`src/rtl/rr_mux_arbiter_pkg.sv`:
```
// Shared constants, state encoding and helpers for the round-robin mux arbiter.
package rr_mux_pkg;

    localparam int NUM_REQ = 4;
    localparam int IDX_W   = 2;

    typedef enum logic {
        ST_IDLE  = 1'b0,
        ST_GRANT = 1'b1
    } state_t;

    function automatic logic [NUM_REQ-1:0] onehot(input logic [IDX_W-1:0] idx);
        logic [NUM_REQ-1:0] v;
        v      = '0;
        v[idx] = 1'b1;
        return v;
    endfunction

endpackage

```
`src/rtl/rr_mux_arbiter_if.sv`:
```
// Request/grant bundle between the requesting sources and the arbiter.
interface rr_mux_arbiter_if;
    import rr_mux_pkg::*;

    logic [NUM_REQ-1:0] req;
    logic [NUM_REQ-1:0] grant;
    logic [IDX_W-1:0]   select;
    logic               busy;

    modport master (output req, input grant, input select, input busy);
    modport slave  (input req, output grant, output select, output busy);

endinterface

```
`src/rtl/rr_mux_arbiter_picker.sv`:
```
// Rotating-priority picker: first unmasked request at or above the pointer, wrapping mod 4.
module rr_priority_picker
    import rr_mux_pkg::*;
(
    input  logic [NUM_REQ-1:0] i_req,
    input  logic [NUM_REQ-1:0] i_mask,
    input  logic [IDX_W-1:0]   i_pointer,
    output logic [IDX_W-1:0]   o_winIdx,
    output logic               o_found
);

    logic [NUM_REQ-1:0] w_cand;
    logic [IDX_W-1:0]   w_idx;

    // Scanning from the far end lets the candidate closest to the pointer overwrite the rest.
    always_comb begin
        w_cand   = i_req & ~i_mask;
        w_idx    = '0;
        o_winIdx = '0;
        o_found  = 1'b0;
        for (int k = NUM_REQ - 1; k >= 0; k--) begin
            w_idx = i_pointer + IDX_W'(k);
            if (w_cand[w_idx]) begin
                o_winIdx = w_idx;
                o_found  = 1'b1;
            end
        end
    end

endmodule

```
`src/rtl/rr_mux_arbiter.sv`:
```
// Round-robin owner of a shared four-way mux; drives a registered one-hot grant and select.
module rr_mux_arbiter
    import rr_mux_pkg::*;
#(
    parameter int MAX_HOLD = 8
) (
    input  logic             clk,
    input  logic             rst,
    rr_mux_arbiter_if.slave  bus
);

    localparam int HOLD_W = (MAX_HOLD < 1) ? 1 : $clog2(MAX_HOLD + 1);
    localparam logic [HOLD_W-1:0] HOLD_LIM = HOLD_W'(MAX_HOLD);

    state_t              r_state;
    logic [NUM_REQ-1:0]  r_grant;
    logic [IDX_W-1:0]    r_select;
    logic [IDX_W-1:0]    r_pointer;
    logic                r_busy;
    logic [HOLD_W-1:0]   r_holdCnt;

    logic [IDX_W-1:0]    w_pickPtr;
    logic [NUM_REQ-1:0]  w_pickMask;
    logic [IDX_W-1:0]    w_winIdx;
    logic                w_found;
    logic                w_ownerReq;
    logic                w_othersReq;
    logic                w_forced;

    // While granted, the picker already looks past the owner so a release re-arbitrates with no bubble.
    assign w_pickPtr   = (r_state == ST_GRANT) ? r_select + IDX_W'(1) : r_pointer;
    assign w_pickMask  = (r_state == ST_GRANT) ? r_grant : '0;
    assign w_ownerReq  = bus.req[r_select];
    assign w_othersReq = |(bus.req & ~r_grant);
    assign w_forced    = (MAX_HOLD != 0) && (r_holdCnt == HOLD_LIM) && w_othersReq;

    rr_priority_picker u_picker (
        .i_req     (bus.req),
        .i_mask    (w_pickMask),
        .i_pointer (w_pickPtr),
        .o_winIdx  (w_winIdx),
        .o_found   (w_found)
    );

    always_ff @(posedge clk or posedge rst) begin
        if (rst) begin
            r_state   <= ST_IDLE;
            r_grant   <= '0;
            r_select  <= '0;
            r_pointer <= '0;
            r_busy    <= 1'b0;
            r_holdCnt <= '0;
        end else begin
            case (r_state)
                ST_IDLE: begin
                    if (w_found) begin
                        r_grant   <= onehot(w_winIdx);
                        r_select  <= w_winIdx;
                        r_busy    <= 1'b1;
                        r_holdCnt <= HOLD_W'(1);
                        r_state   <= ST_GRANT;
                    end
                end
                ST_GRANT: begin
                    if (w_ownerReq && !w_forced) begin
                        if ((MAX_HOLD != 0) && (r_holdCnt != HOLD_LIM)) begin
                            r_holdCnt <= r_holdCnt + HOLD_W'(1);
                        end
                    end else begin
                        r_pointer <= r_select + IDX_W'(1);
                        if (w_found) begin
                            r_grant   <= onehot(w_winIdx);
                            r_select  <= w_winIdx;
                            r_holdCnt <= HOLD_W'(1);
                        end else begin
                            r_grant   <= '0;
                            r_busy    <= 1'b0;
                            r_holdCnt <= '0;
                            r_state   <= ST_IDLE;
                        end
                    end
                end
                default: r_state <= ST_IDLE;
            endcase
        end
    end

    assign bus.grant  = r_grant;
    assign bus.select = r_select;
    assign bus.busy   = r_busy;

endmodule

```
`src/flat_wrapper.sv`:
```
// flat-port wrapper written by rule: the top's interface ports become plain ports
module rr_mux_arbiter_flat import rr_mux_pkg::*;
#(
    parameter int MAX_HOLD = 8
)
  (clk, rst, bus_req, bus_grant, bus_select, bus_busy);
  rr_mux_arbiter_if bus_i ();
  input  logic clk;
  input  logic rst;
  input wire logic [$bits(bus_i.req)-1:0] bus_req;
  output wire logic [$bits(bus_i.grant)-1:0] bus_grant;
  output wire logic [$bits(bus_i.select)-1:0] bus_select;
  output wire logic [$bits(bus_i.busy)-1:0] bus_busy;
  assign bus_i.req = bus_req;
  assign bus_grant = bus_i.grant;
  assign bus_select = bus_i.select;
  assign bus_busy = bus_i.busy;
  rr_mux_arbiter #(.MAX_HOLD(MAX_HOLD)) u_core (.clk(clk), .rst(rst), .bus(bus_i));
endmodule
```
`config.mk`:
```
export PLATFORM = ihp-sg13g2
export DESIGN_NAME = rr_mux_arbiter_flat
export DESIGN_NICKNAME = d
export VERILOG_FILES = /design/src/rtl/rr_mux_arbiter_pkg.sv /design/src/rtl/rr_mux_arbiter_if.sv /design/src/rtl/rr_mux_arbiter_picker.sv /design/src/rtl/rr_mux_arbiter.sv /design/src/flat_wrapper.sv
export SDC_FILE = /design/constraint.sdc
export NUM_CORES = 1
export LEC_CHECK = 0
export BUFFER_PORTS_ARGS = -buffer_cell sg13g2_buf_4
export CAP_MARGIN = 20
export CELL_PAD_IN_SITES_DETAIL_PLACEMENT = 0
export CELL_PAD_IN_SITES_GLOBAL_PLACEMENT = 2
export CORE_MARGIN = 20
export CORE_UTILIZATION = 41
export CTS_CLUSTER_DIAMETER = 100
export CTS_CLUSTER_SIZE = 5
export DETAILED_ROUTE_END_ITERATION = 7
export PLACE_DENSITY_LB_ADDON = 0.3
export SLEW_MARGIN = 20
export SYNTH_ARGS = -nofsm -noshare
export SYNTH_HDL_FRONTEND = slang
export SYNTH_SLANG_ARGS = --single-unit
export TNS_END_PERCENT = 10
```
`constraint.sdc`:
```
create_clock -name clk -period 2.75 [get_ports clk]
set_input_delay 0.275 -clock clk [delete_from_list [all_inputs] [get_ports clk]]
set_output_delay 0.275 -clock clk [all_outputs]
set_load 0.02 [all_outputs]
```
**After elaboration in Yosys (flattened, before gate mapping)**

Index checks and enable logic that the tools add are counted.

- Bits of input ports: 6
- Word-level logic and storage cells: 80
- Output and inout port bits: 7
- Register bits: 14

- Add/sub/neg operators: 5
- Muxes and demuxes: 41
- Equal/unequal tests: 6
- $lt $le $gt $ge: 7
- Reductions and logical operators: 9
- Bitwise logic cells: 6

Operator list:

| kind | number |
|---|---|
| 4-bit two-way mux | 7 |
| 2-bit by 3-bit less-than comparator with 1-bit output (second input constant) | 6 |
| 1-bit two-way mux | 16 |
| 4-bit case mux with 2 select lines | 2 |
| 2-bit two-way mux | 7 |
| 1-bit binary-select mux with 2-bit select | 5 |
| 4-bit bitwise AND | 2 |
| 4-bit inverter | 2 |
| 2-bit != test (second input constant) | 3 |
| 2-bit AND reduction | 3 |
| 2-bit by 1-bit adder with 2-bit output (second input constant) | 2 |
| 2-bit adder (second input constant) | 2 |
| 4-bit by 1-bit adder with 4-bit output (second input constant) | 1 |
| 4-bit == test (second input constant) | 1 |
| 4-bit != test (second input constant) | 1 |
| 1-bit case mux with 2 select lines | 2 |
| 2-bit case mux with 2 select lines | 1 |
| 4-bit OR reduction | 1 |
| 1-bit logical AND | 3 |
| 3-bit != test (second input constant) | 1 |
| 3-bit AND reduction | 1 |
| 1-bit demux with 2-bit select | 1 |
| 2-bit by 1-bit greater-or-equal comparator with 1-bit output (second input constant) | 1 |
| 1-bit inverter | 2 |
| 1-bit logical NOT | 1 |

**Depth between registers and ports, before layout**

Gate-level depths: netlist (run 1).

- Depth in word-level cells: 16
- Gate-level depth with buffers: 7
- Depth with buffers taken out: 6

**Cells and area by module**

Synthesis (run 1) repeated with hierarchy kept, for this count alone.

- Cell total of the unflattened synthesis: 100
- Area total of the unflattened synthesis: 1596.6 µm²

Modules (own cells, without submodules):

| module | cells an instance | area each (µm²) | times used | seq. area each (µm²) |
|---|---|---|---|---|
| rr_mux_arbiter | 80 | 1393.4 | 1 | 685.8 |
| rr_priority_picker | 20 | 203.2 | 1 | 0.0 |

**Worst setup path after synthesis (run 1)**

OpenSTA, ideal clock, no wires.

- Kind: reg-to-reg
- Start: register u_core.r_select[0], in the netlist u_core.bus.select[0]
- End: register u_core.r_grant[3], in the netlist u_core.bus.grant[3]
- Cell stages (with the launch flop): 6
- Arrival time: 1.022 ns
- Path buffers: 0
- Path slack: 1.605 ns
- Cell sequence: dfrbpq_1 mux4_1 nand2_2 a21oi_2 nor2_1 mux2_1

- Longest elaborated chain between the ends: 16
- Elaborated cells on any way between the ends: 36

RTL lines:

| item | line | RTL |
|---|---|---|
| from (decl) | rr_mux_arbiter.sv:17 | `logic [IDX_W-1:0] r_select;` |
| from (signal assigned) | rr_mux_arbiter.sv:58 | `r_select <= w_winIdx;` |
| from (signal assigned) | rr_mux_arbiter.sv:73 | `r_select <= w_winIdx;` |
| 2-bit by 1-bit adder with 2-bit output | rr_mux_arbiter.sv:31 | `assign w_pickPtr = (r_state == ST_GRANT) ? r_select + IDX_W'(1) : r_pointer;` |
| 2-bit two-way mux | rr_mux_arbiter.sv:31 |  |
| 2-bit adder | rr_mux_arbiter_picker.sv:22 | `w_idx = i_pointer + IDX_W'(k);` |
| 1-bit binary-select mux with 2-bit select | rr_mux_arbiter_picker.sv:23 | `if (w_cand[w_idx]) begin` |
| 1-bit two-way mux (not written as such) | rr_mux_arbiter_picker.sv:23 |  |
| 2-bit two-way mux (4 in a row) | rr_mux_arbiter_picker.sv:23 |  |
| 2-bit by 3-bit less-than comparator with 1-bit output (not written as such) or 2-bit by 1-bit greater-or-equal comparator with 1-bit output (tied branches) | rr_mux_arbiter_pkg.sv:15 | `v[idx] = 1'b1;` |
| 1-bit logical AND (not written as such) | rr_mux_arbiter_pkg.sv:15 |  |
| 1-bit two-way mux (not written as such) | rr_mux_arbiter_pkg.sv:15 |  |
| 1-bit demux with 2-bit select | rr_mux_arbiter_pkg.sv:15 |  |
| 4-bit two-way mux | rr_mux_arbiter.sv:71 | `if (w_found) begin` |
| 4-bit two-way mux | rr_mux_arbiter.sv:65 | `if (w_ownerReq && !w_forced) begin` |
| 4-bit case mux with 2 select lines | rr_mux_arbiter.sv:54 | `case (r_state)` |
| to (signal assigned) | rr_mux_arbiter.sv:57 | `r_grant <= onehot(w_winIdx);` |
| to (signal assigned) | rr_mux_arbiter.sv:72 | `r_grant <= onehot(w_winIdx);` |
| to (decl) | rr_mux_arbiter.sv:16 | `logic [NUM_REQ-1:0] r_grant;` |

Parallel ways exist; a longest one is shown, timed or not. The select of a mux whose other input is x is not followed.
A chain may end at the register's enable or synchronous reset.

**Worst setup path after layout (run 1)**

- Start: register u_core.r_state
- End: register u_core.r_holdCnt[0]

- Longest elaborated chain between the ends: 12
- Elaborated cells on any way between the ends: 26

RTL lines:

| item | line | RTL |
|---|---|---|
| from (decl) | rr_mux_arbiter.sv:15 | `state_t r_state;` |
| from (signal assigned) | rr_mux_arbiter.sv:47 | `r_state <= ST_IDLE;` |
| from (signal assigned) | rr_mux_arbiter.sv:61 | `r_state <= ST_GRANT;` |
| from (signal assigned) | rr_mux_arbiter.sv:79 | `r_state <= ST_IDLE;` |
| branches (longest 12 deep; another with 2-bit adder) | -- |  |
| to (signal assigned) | rr_mux_arbiter.sv:67 | `r_holdCnt <= r_holdCnt + HOLD_W'(1);` |
| to (decl) | rr_mux_arbiter.sv:20 | `logic [HOLD_W-1:0] r_holdCnt;` |

Several ways; the timed one is not identified. The select of a mux whose other input is x is not followed.

==> metrics.md, run 1 <==
| Metric | Value |
|---|---|
| Status | `completed` |
| Sw Ratio | `33.0%` |
| Core ar. | `3890 µm²` |
| Most Crowded Layer GR | `Metal2` |
| WHS | `0.321 ns` |
| Area Overhead vs Synth | `8.60%` |
| Post-CTS Resized | `0` |
| Endpoints failing setup | `0` |
| R2R cell count | `8` |
| Power per cell area | `495 nW/µm²` |
| Reg clk slew, reported paths | `0.07 ns` |
| GPL Wtd Cong | `0.499` |
| Syn Nets | `111` |
| Max-fanout violation count | `0` |
| NumNets Final | `129` |
| Hold Path Origin | `u_core.bus.busy` |
| Hold Path Sink | `u_core.bus.busy` |
| Synthesized cell area | `1710 µm²` |
| GR Layer Usage Metal4 | `0%` |
| Hold_buf cts | `0` |
| Period minus WS final | `1.51 ns` |
| Hold Fails Final Rpt | `0` |
| Initial Utilization | `43.9%` |
| Hold crit path type | `reg -> reg` |
| Drt initial violations | `67` |
| Drt first pass iters | `4` |
| # diodes | `0` |
| Post-route setup TNS | `0 ns` |
| Max clock buf depth | `2` |
| Post-DP HPWL | `2.42 mm` |
| First-pass GRT wire length | `5.17 mm` |
| Worst r2r src | `u_core.r_state` |
| Netlist cell types | `28` |
| TritonCTS sink count | `14` |
| Switching pwr | `0.303 mW` |
| Vias/cell | `6.44` |
| Hold path cells | `2` |
| Dominant cell type by area after synthesis | `dfrbpq_1` |
| VDD IR-drop max | `0.00277 V` |
| FF-to-FF setup slack | `1.24 ns` |
| Post-Place Cells | `118` |
| Register area share after synthesis | `40.1%` |
| Routed WL per cell | `24.7 µm` |
| Final Max Slew Viols | `0` |
| Syn_area_per_cell | `16.3 µm²` |
| Share of cells above drive strength 1 | `18.2%` |
| Combinational share of power | `44.5%` |
| Yosys top cell area share | `40.1%` |
| CTS tree | `done` |
| Max Freq | `0.663 GHz` |
| Clock root buffer | `buf_2` |
| Crit. End Element | `flip-flop` |
| Post-DRT Antenna Nets | `0` |
| Total setup buffers inserted after CTS | `0` |
| Actual slew at the worst max-slew pin | `0.291 ns` |
| Cts bufs inserted | `3` |
| CP max FO | `8` |
| Crit Path Category | `reg -> reg` |
| Synth area leaders | `dfrbpq_1 40%, mux2_1 7.4%, nand2_1 4.7%` |
| Worst R2R End | `u_core.r_holdCnt[0]` |
| # Taps | `0` |
| Antenna violations before repair | `0` |
| Pin count of the biggest net entering global routing | `9` |
| DIE AREA | `10900 µm²` |
| Die height | `105 µm` |
| Crit path DAT | `1.57 ns` |
| Seq cells post-synth | `14` |
| Vias | `779` |
| Yosys warns | `1` |
| Fin crit share | `54.8%` |
| GR Util All Layers | `4.27%` |
| Leakage | `133 nW` |
| Number of global-route vias before repair | `829` |
| Fin Clk Skew | `0.00102 ns` |
| Clock share of power | `6.3%` |
| Required time of the worst setup path | `2.81 ns` |
| Maxcap violations | `0` |
| WL final | `2.99 mm` |
| Site Rows | `16` |
| Commonest non-fill, non-tap cell in the layout | `dfrbpq_1` |
| Port Buffers | `12` |
| Relative max-transition margin | `88.4%` |
| Chip width | `105 µm` |
| H-tree depth | `1` |
| Final cell count without fillers | `121` |
| Cells after Synth | `105` |
| Skew-Pair Late Insertion Delay | `0.17 ns` |
| Most frequent cells in the layout | `14 x dfrbpq_1, 12 x buf_4, 11 x nand2_1, 11 x inv_1, 8 x o21ai_1` |
| Overflow left after global routing | `0` |
| Pint | `0.615 mW` |
| Flop pwr share | `49.2%` |
| Critical path startpoint category | `flip-flop` |
| IO Count | `13` |
| GRT Metal2 Usage | `10.7%` |
| DRC violations left | `0` |
| RSZ-0062 raised after global routing | `false` |
| Metal3 usage | `6.87%` |
flip-flops by register name, summed over array words and instances (netlist names):
signal and cells:
u_core.bus.grant 4, u_core.r_holdCnt 4, u_core.bus.select 2, u_core.r_pointer 2
u_core.bus.busy 1, u_core.r_state 1
area by class of cell:
type	count	area, µm²
timing repair buffer	16	203
sequential	14	686
multi-input combinational	77	880
fill	252	2030
clock buffer	3	27.2
inverter	11	59.9
per-layer routing:
| layer | up-vias | routed length (µm) |
|---|---|---|
| Metal5 | - | 0 |
| Metal4 | 0 | 53 |
| Metal3 | 8 | 1430 |
| Metal2 | 353 | 1510 |
| Metal1 | 418 | - |
per-stage QoR:
stage          cell area, µm²  power (mW)  util [%]  setup slack (ns)
6_report                 1860       0.918      47.7              1.24
3_5_place_dp             1830       0.869      47.0              1.26
4_1_cts                  1860       0.925      47.7              1.24
3_3_place_gp             1830       0.866      47.0              1.29
5_1_grt                  1860       0.982      47.7              1.10
2_1_floorplan            1710       0.761         -              1.61
worst max-delay path by stage:
stage / depth (start not counted) / slack [ns] / from / endpoint
global route: 8 / 1.10 / u_core.r_state / u_core.r_holdCnt[0]
global placement: 8 / 1.29 / u_core.r_state / u_core.r_holdCnt[0]
finish: 8 / 1.24 / u_core.r_state / u_core.r_holdCnt[0]
detailed placement: 8 / 1.26 / u_core.r_state / u_core.r_holdCnt[0]
floorplan: 5 / 1.61 / u_core.bus.select[0] / u_core.bus.grant[3]
CTS: 8 / 1.24 / u_core.r_state / u_core.r_holdCnt[0]
cells in the mapped netlist:
| cell | instances |
|---|---|
| nor2_1 | 4 |
| or3_1 | 1 |
| a21oi_1 | 4 |
| a221oi_1 | 4 |
| nor4_1 | 1 |
| and3_1 | 1 |
| nand2_1 | 11 |
| nand2b_1 | 3 |
| a21oi_2 | 2 |
| nor2b_1 | 6 |
| nand3_1 | 7 |
| and2_1 | 2 |
| nand2_2 | 1 |
| xnor2_1 | 1 |
| nor4_2 | 3 |
| nor2_2 | 1 |
| mux2_1 | 7 |
| mux4_1 | 1 |
| a22oi_1 | 2 |
| buf_8 | 1 |
| dfrbpq_1 | 14 |
| or4_1 | 2 |
| o21ai_1 | 8 |
| nand4_1 | 3 |
| buf_4 | 1 |
| inv_1 | 11 |
| a21o_1 | 2 |
| buf_16 | 1 |
cells by family (layout without fill, tap and decap cells):
| family | count (synthesis) | count (layout) | synth area share (%) |
|---|---|---|---|
| AND/OR/NAND/NOR | 46 | 46 | 26.8 |
| AO/OA/AOI/OAI | 22 | 22 | 14.2 |
| flip-flops | 14 | 14 | 40.1 |
| buffers and inverters | 14 | 30 | 8.39 |
| multiplexers | 8 | 8 | 9.66 |
| XOR/XNOR | 1 | 1 | 0.849 |
power groups by stage:
stage          logic [mW]  clock network (mW)  registers [mW]
2_1_floorplan       0.302                   0           0.460
3_3_place_gp        0.407                   0           0.459
3_5_place_dp        0.409                   0           0.460
4_1_cts             0.410              0.0611           0.454
5_1_grt             0.452              0.0676           0.463
6_report            0.408              0.0582           0.452
worst max-delay path, stage by stage, from the launching register on:
cell	delay, ns
dfrbpq_1	0.24
buf_1	0.16
buf_1	0.20
nand2_1	0.11
and2_1	0.11
nor4_2	0.23
and3_1	0.18
a221oi_1	0.04
mux2_1	0.13
No activity file was read; power rests on OpenSTA's default activity.
==> inputs of run 2 (changes only) <==
--- a/config.mk
+++ b/config.mk
@@ -10,7 +10,7 @@
 export CELL_PAD_IN_SITES_DETAIL_PLACEMENT = 0
 export CELL_PAD_IN_SITES_GLOBAL_PLACEMENT = 2
 export CORE_MARGIN = 20
-export CORE_UTILIZATION = 41
+export CORE_UTILIZATION = 38
 export CTS_CLUSTER_DIAMETER = 100
 export CTS_CLUSTER_SIZE = 5
 export DETAILED_ROUTE_END_ITERATION = 7
==> constraint.sdc (replaced) <==
create_clock -name clk -period 1.48 [get_ports clk]
set_input_delay 0.148 -clock clk [delete_from_list [all_inputs] [get_ports clk]]
set_output_delay 0.148 -clock clk [all_outputs]
set_load 0.02 [all_outputs]
==> run 2 against run 1 <==
Sequential cell count stayed put. Core utilization is 3.4 points lower. Largest power group unchanged. Design area is 2.4% higher.
==> metrics.md, run 2 (same netlist as run 1, synthesis figures left out) <==
| Metric | Value |
|---|---|
| Antenna violations before repair | `0 (unchanged)` |
| Clock root buffer | `buf_2` |
| GPL Wtd Cong | `0.498 (about the same)` |
| Delay-heaviest family, CP | `buffers and inverters` |
| Initial Utilization | `39.9% (-4.1 points)` |
| Total setup buffers inserted after CTS | `0 (unchanged)` |
| R2R cell count | `8 (unchanged)` |
| Hold_buf cts | `0 (unchanged)` |
| Cts bufs inserted | `3 (unchanged)` |
| Slowest-stage cell, CP | `dfrbpq_1` |
| Fin crit share | `85.0% (+30 points)` |
| Number of global-route vias before repair | `873 (+5.3%)` |
| Period minus WS final | `1.26 ns (-0.249 ns)` |
| Max clock buf depth | `2 (unchanged)` |
| Routed wl Metal4 | `17 µm (-68%)` |
| Most frequent cells in the layout | `14 x dfrbpq_1, 12 x buf_4, 11 x nand2_1, 11 x inv_1, 8 x o21ai_1` |
| VDD IR-drop max | `0.00706 V (+150%)` |
| Routed wl Metal3 | `1.52 mm (+6.4%)` |
| Required time of the worst setup path | `1.54 ns (-1.27 ns)` |
| RSZ-0062 raised after global routing | `false` |
| WL final | `3.10 mm (+3.9%)` |
| DRC violations left | `0 (unchanged)` |
| DIE AREA | `11500 µm² (+4.8%)` |
| # Taps | `0 (unchanged)` |
| Die height | `107 µm (+2.4%)` |
| Core ar. | `4290 µm² (+10%)` |
| Drt initial violations | `33 (-51%)` |
| Skew-Pair Late Insertion Delay | `0.18 ns (about the same)` |
| Buffers & Inverters on Critical Path | `4 (+2)` |
| Vias | `811 (+4.1%)` |
| Power per cell area | `913 nW/µm² (+85%)` |
| Maxcap violations | `0 (unchanged)` |
| Crit. End Element | `flip-flop` |
| Crit Path Category | `reg -> reg` |
| Hold Fails Final Rpt | `0 (unchanged)` |
| Chip width | `107 µm (+2.4%)` |
| Max incr delay on CP | `0.28 ns (+0.04 ns)` |
| FF-to-FF setup slack | `0.22 ns (-1.02 ns)` |
| Endpoints failing setup | `0 (unchanged)` |
| Hold Path Origin | `u_core.bus.busy` |
| Area Overhead vs Synth | `11.3%` |
| Hold path cells | `2 (unchanged)` |
| Actual slew at the worst max-slew pin | `0.268 ns (-0.0234 ns)` |
| Share of cells above drive strength 1 | `18.4% (+0.22 points)` |
| Overflow left after global routing | `0 (unchanged)` |
| First-pass GRT wire length | `5.21 mm (+0.70%)` |
| Crit path DAT | `1.32 ns (-0.25 ns)` |
| Critical path startpoint category | `flip-flop` |
| Reg clk slew, reported paths | `0.08 ns (about the same)` |
| NumNets Final | `133 (+3.1%)` |
| Status | `completed` |
| Relative max-transition margin | `89.3% (+0.93 points)` |
| Fillers | `271 (+7.5%)` |
| Pin count of the biggest net entering global routing | `9 (unchanged)` |
| Max Freq | `0.795 GHz (+20%)` |
| CP cell instances | `buf_8, buf_1, a21oi_1, nand4_1, nand4_1, buf_1, inv_1, mux2_1` |
| Leakage | `157 nW (+18%)` |
| Hold Path Sink | `u_core.bus.busy` |
| Post-route setup TNS | `0 ns (unchanged)` |
| Site Rows | `17 (+1)` |
| Final Max Slew Viols | `0 (unchanged)` |
| GR Util All Layers | `4.19% (-0.081 points)` |
| Post-DRT Antenna Nets | `0 (unchanged)` |
| Vias/cell | `6.49 (+0.78%)` |
| Commonest non-fill, non-tap cell in the layout | `dfrbpq_1` |
| H-tree depth | `1 (unchanged)` |
| IO Count | `13 (unchanged)` |
| # diodes | `0 (unchanged)` |
| Worst R2R End | `u_core.bus.select[1]` |
| Final Util | `44.4% (-3.4 points)` |
| Routed WL per cell | `24.8 µm (+0.56%)` |
| Worst r2r src | `u_core.r_state` |
| Post-DP HPWL | `2.54 mm (+5.0%)` |
| Drt first pass iters | `4 (unchanged)` |
| Metal2 WL | `1.57 mm (+4.1%)` |
| Max-fanout violation count | `0 (unchanged)` |
| Hold crit path type | `reg -> reg` |
| Post-CTS Resized | `0 (unchanged)` |
| Port Buffers | `12 (unchanged)` |
| Fin Clk Skew | `0.00556 ns (+0.00455 ns)` |
| TritonCTS sink count | `14 (unchanged)` |
| CP max FO | `7 (-1)` |
| CTS tree | `done` |
run 2: changes by cell type in the layout (fill, tap and decap cells not counted):
cell / delta
buf_8: +1
buf_1: +3
run 2: worst max-delay path by stage:
| stage | start | endpoint | slack [ns] | depth (start not counted) |
|---|---|---|---|---|
| 6_report | u_core.r_state | u_core.bus.select[1] | 0.22 | 8 |
| 5_1_grt | u_core.bus.select[0] | u_core.bus.grant[2] | 0.11 | 6 |
| 4_1_cts | u_core.bus.select[0] | u_core.bus.grant[2] | 0.22 | 5 |
| 3_5_place_dp | bus_req[2] | u_core.bus.grant[1] | 0.24 | 6 |
| 3_3_place_gp | bus_req[2] | u_core.bus.grant[2] | 0.24 | 6 |
| 2_1_floorplan | u_core.bus.select[0] | u_core.bus.grant[3] | 0.34 | 5 |
run 2: layer usage:
| layer | part of all wire, % | GRT usage, % | vias up |
|---|---|---|---|
| Metal5 | 0 | 0 | - |
| Metal4 | 0.55 | 0 | 0 |
| Metal3 | 49 | 7.05 | 4 |
| Metal2 | 50 | 10.1 | 381 |
| Metal1 | - | - | 426 |
run 2: metrics by stage:
step	hold slack [ns]	worst slack, ns	cells	instance area [µm²]	power (mW)
floorplan	0.299	0.335	105	1710	1.41
global placement	0.298	0.238	122	1870	1.62
detailed placement	0.300	0.237	122	1870	1.63
CTS	0.325	0.217	125	1900	1.75
global route	0.331	0.112	125	1900	1.86
finish	0.323	0.221	125	1900	1.74
run 2: cell type report:
| type | instances | area (µm²) | share of cell area, % |
|---|---|---|---|
| Clock buffer | 3 | 27.2 | 1.43 |
| Inverter | 11 | 59.9 | 3.15 |
| Multi-Input combinational cell | 77 | 880 | 46.3 |
| Sequential cell | 14 | 686 | 36.1 |
| Timing Repair Buffer | 20 | 249 | 13.1 |
run 2: tightest hold or removal path: stages, from the launching register on:
cell and delay (ns):
dfrbpq_1 0.21, nand2_1 0.04, a22oi_1 0.05
run 2: where the power goes:
part | switching, mW | internal, mW
logic | 0.384 | 0.395
clock network | 0.0779 | 0.0410
registers | 0.113 | 0.724
total | 0.576 | 1.16
==> inputs of run 3 (changes only) <==
--- a/config.mk
+++ b/config.mk
@@ -14,7 +14,7 @@
 export CTS_CLUSTER_DIAMETER = 100
 export CTS_CLUSTER_SIZE = 5
 export DETAILED_ROUTE_END_ITERATION = 7
-export PLACE_DENSITY_LB_ADDON = 0.3
+export PLACE_DENSITY = 0.83
 export SLEW_MARGIN = 20
 export SYNTH_ARGS = -nofsm -noshare
 export SYNTH_HDL_FRONTEND = slang
==> run 3 against run 2 <==
Via count shrank 0.25%. Register-to-register slack lost 0.05 ns. Sequential cell count is the same. Non-clock buffer count shrank 2. Design area shrank 1.5%. Die area is the same. Fmax shrank 3.9%. Combinational power shrank 1%.
==> metrics.md, run 3 (same netlist as run 1, synthesis figures left out) <==
| Metric | Value |
|---|---|
| Post-route setup TNS | `0 ns (unchanged)` |
| Reg clk slew, reported paths | `0.07 ns (about the same)` |
| CP cell instances | `buf_2, nand2_1, and2_1, nor4_2, and3_1, a221oi_1, mux2_1` |
| Die height | `107 µm (unchanged)` |
| Routed WL per cell | `24.7 µm (-0.34%)` |
| Power per cell area | `920 nW/µm² (+0.76%)` |
| Buffers & Inverters on Critical Path | `1 (-3)` |
| Max-fanout violation count | `0 (unchanged)` |
| Vias | `809 (-0.25%)` |
| Most frequent cells in the layout | `14 x dfrbpq_1, 12 x buf_4, 11 x nand2_1, 11 x inv_1, 8 x o21ai_1` |
| Slowest-stage cell, CP | `dfrbpq_1` |
| WL final | `3.04 mm (-1.9%)` |
| WP depth | `7 (-1)` |
| Crit path DAT | `1.38 ns (+0.06 ns)` |
| Fin Clk Skew | `0.00166 ns (-0.00391 ns)` |
| R2R cell count | `7 (-1)` |
| RSZ-0062 raised after global routing | `false` |
| Leakage | `160 nW (+2.1%)` |
| Core ar. | `4290 µm² (unchanged)` |
| Crit Path Category | `reg -> reg` |
| Max incr delay on CP | `0.26 ns (-0.02 ns)` |
| H-tree depth | `1 (unchanged)` |
| Crit. End Element | `flip-flop` |
| Total setup buffers inserted after CTS | `0 (unchanged)` |
| Required time of the worst setup path | `1.55 ns (about the same)` |
| Hold_buf cts | `0 (unchanged)` |
| GR Util All Layers | `4.08% (-0.11 points)` |
| WHS | `0.303 ns (-0.0205 ns)` |
| Critical path startpoint category | `flip-flop` |
| Port Buffers | `12 (unchanged)` |
| Initial Utilization | `39.9% (unchanged)` |
| IO Count | `13 (unchanged)` |
| Actual slew at the worst max-slew pin | `0.283 ns (+0.0154 ns)` |
| First-pass GRT wire length | `5.08 mm (-2.5%)` |
| Pwr Total | `1.72 mW (-0.78%)` |
| Chip width | `107 µm (unchanged)` |
| Post-DP HPWL | `2.48 mm (-2.5%)` |
| Max clock buf depth | `2 (unchanged)` |
| Relative max-transition margin | `88.7% (-0.61 points)` |
| NumNets Final | `131 (-1.5%)` |
| Clock root buffer | `buf_2` |
| # Taps | `0 (unchanged)` |
| VDD IR-drop max | `0.00619 V (-12%)` |
| Period minus WS final | `1.31 ns (+0.0509 ns)` |
| Area Overhead vs Synth | `9.55%` |
| Hold crit path type | `in -> async` |
| Final Max Slew Viols | `0 (unchanged)` |
| Delay-heaviest family, CP | `simple AND/OR/NAND/NOR gates` |
| Post-Place Cells | `120 (-1.6%)` |
| Pin count of the biggest net entering global routing | `9 (unchanged)` |
| # diodes | `0 (unchanged)` |
| Drt initial violations | `65 (+97%)` |
| Worst r2r src | `u_core.r_state` |
| Site Rows | `17 (unchanged)` |
| Cts bufs inserted | `3 (unchanged)` |
| Fillers | `266 (-1.8%)` |
| Register Area | `686 µm² (unchanged)` |
| Max Freq | `0.764 GHz (-3.9%)` |
| Final cell count without fillers | `123 (-1.6%)` |
| Fin crit share | `88.5% (+3.4 points)` |
| Post-DRT Antenna Nets | `0 (unchanged)` |
| CTS tree | `done` |
| Commonest non-fill, non-tap cell in the layout | `dfrbpq_1` |
| Post-CTS Resized | `0 (unchanged)` |
| CP max FO | `8 (+1)` |
| Antenna violations before repair | `0 (unchanged)` |
| Final Util | `43.7% (-0.68 points)` |
| Skew-Pair Late Insertion Delay | `0.17 ns (about the same)` |
| Overflow left after global routing | `0 (unchanged)` |
| Drt first pass iters | `4 (unchanged)` |
| DIE AREA | `11500 µm² (unchanged)` |
| Area occupied by multi-input gates | `880 µm² (unchanged)` |
| TritonCTS sink count | `14 (unchanged)` |
| Number of global-route vias before repair | `847 (-3.0%)` |
| Endpoints failing setup | `0 (unchanged)` |
| Vias/cell | `6.58 (+1.4%)` |
| DRC violations left | `0 (unchanged)` |
| GPL Wtd Cong | `0.511 (+2.5%)` |
| Maxcap violations | `0 (unchanged)` |
| Share of cells above drive strength 1 | `18.7% (+0.30 points)` |
| FF-to-FF setup slack | `0.17 ns (-0.05 ns)` |
| Status | `completed` |
| Hold Fails Final Rpt | `0 (unchanged)` |
| Worst R2R End | `u_core.r_holdCnt[0]` |
run 3: worst max-delay path by stage:
| stage | startpoint | to | slack, ns |
|---|---|---|---|
| finish | u_core.r_state | u_core.r_holdCnt[0] | 0.17 |
| global route | u_core.r_state | u_core.bus.grant[2] | 0.05 |
| CTS | u_core.r_state | u_core.r_holdCnt[0] | 0.16 |
| detailed placement | u_core.r_state | u_core.r_holdCnt[0] | 0.19 |
| global placement | u_core.r_state | u_core.r_holdCnt[0] | 0.19 |
| floorplan | u_core.bus.select[0] | u_core.bus.grant[3] | 0.34 |
run 3: metal layers:
metal	vias to the layer above	wire length [µm]	track usage (%)
Metal3	18	1460	6.60
Metal4	0	52	0
Metal2	368	1530	10.2
Metal5	-	0	0
Metal1	423	-	-
run 3: layout make-up:
class,count,share of cell area [%]
clock buffer,3,1.45
inverter,11,3.20
sequential,14,36.6
timing repair buffer,18,11.7
multi-input combinational,77,47.0
run 3: per-stage QoR:
stage | cell area (µm²) | setup WS [ns]
floorplan | 1710 | 0.335
finish | 1870 | 0.170
detailed placement | 1850 | 0.186
CTS | 1870 | 0.161
global route | 1870 | 0.0452
global placement | 1850 | 0.185
run 3: power by group:
| group | internal (mW) | switching, mW |
|---|---|---|
| registers | 0.726 | 0.115 |
| clock network | 0.0408 | 0.0722 |
| logic | 0.384 | 0.385 |
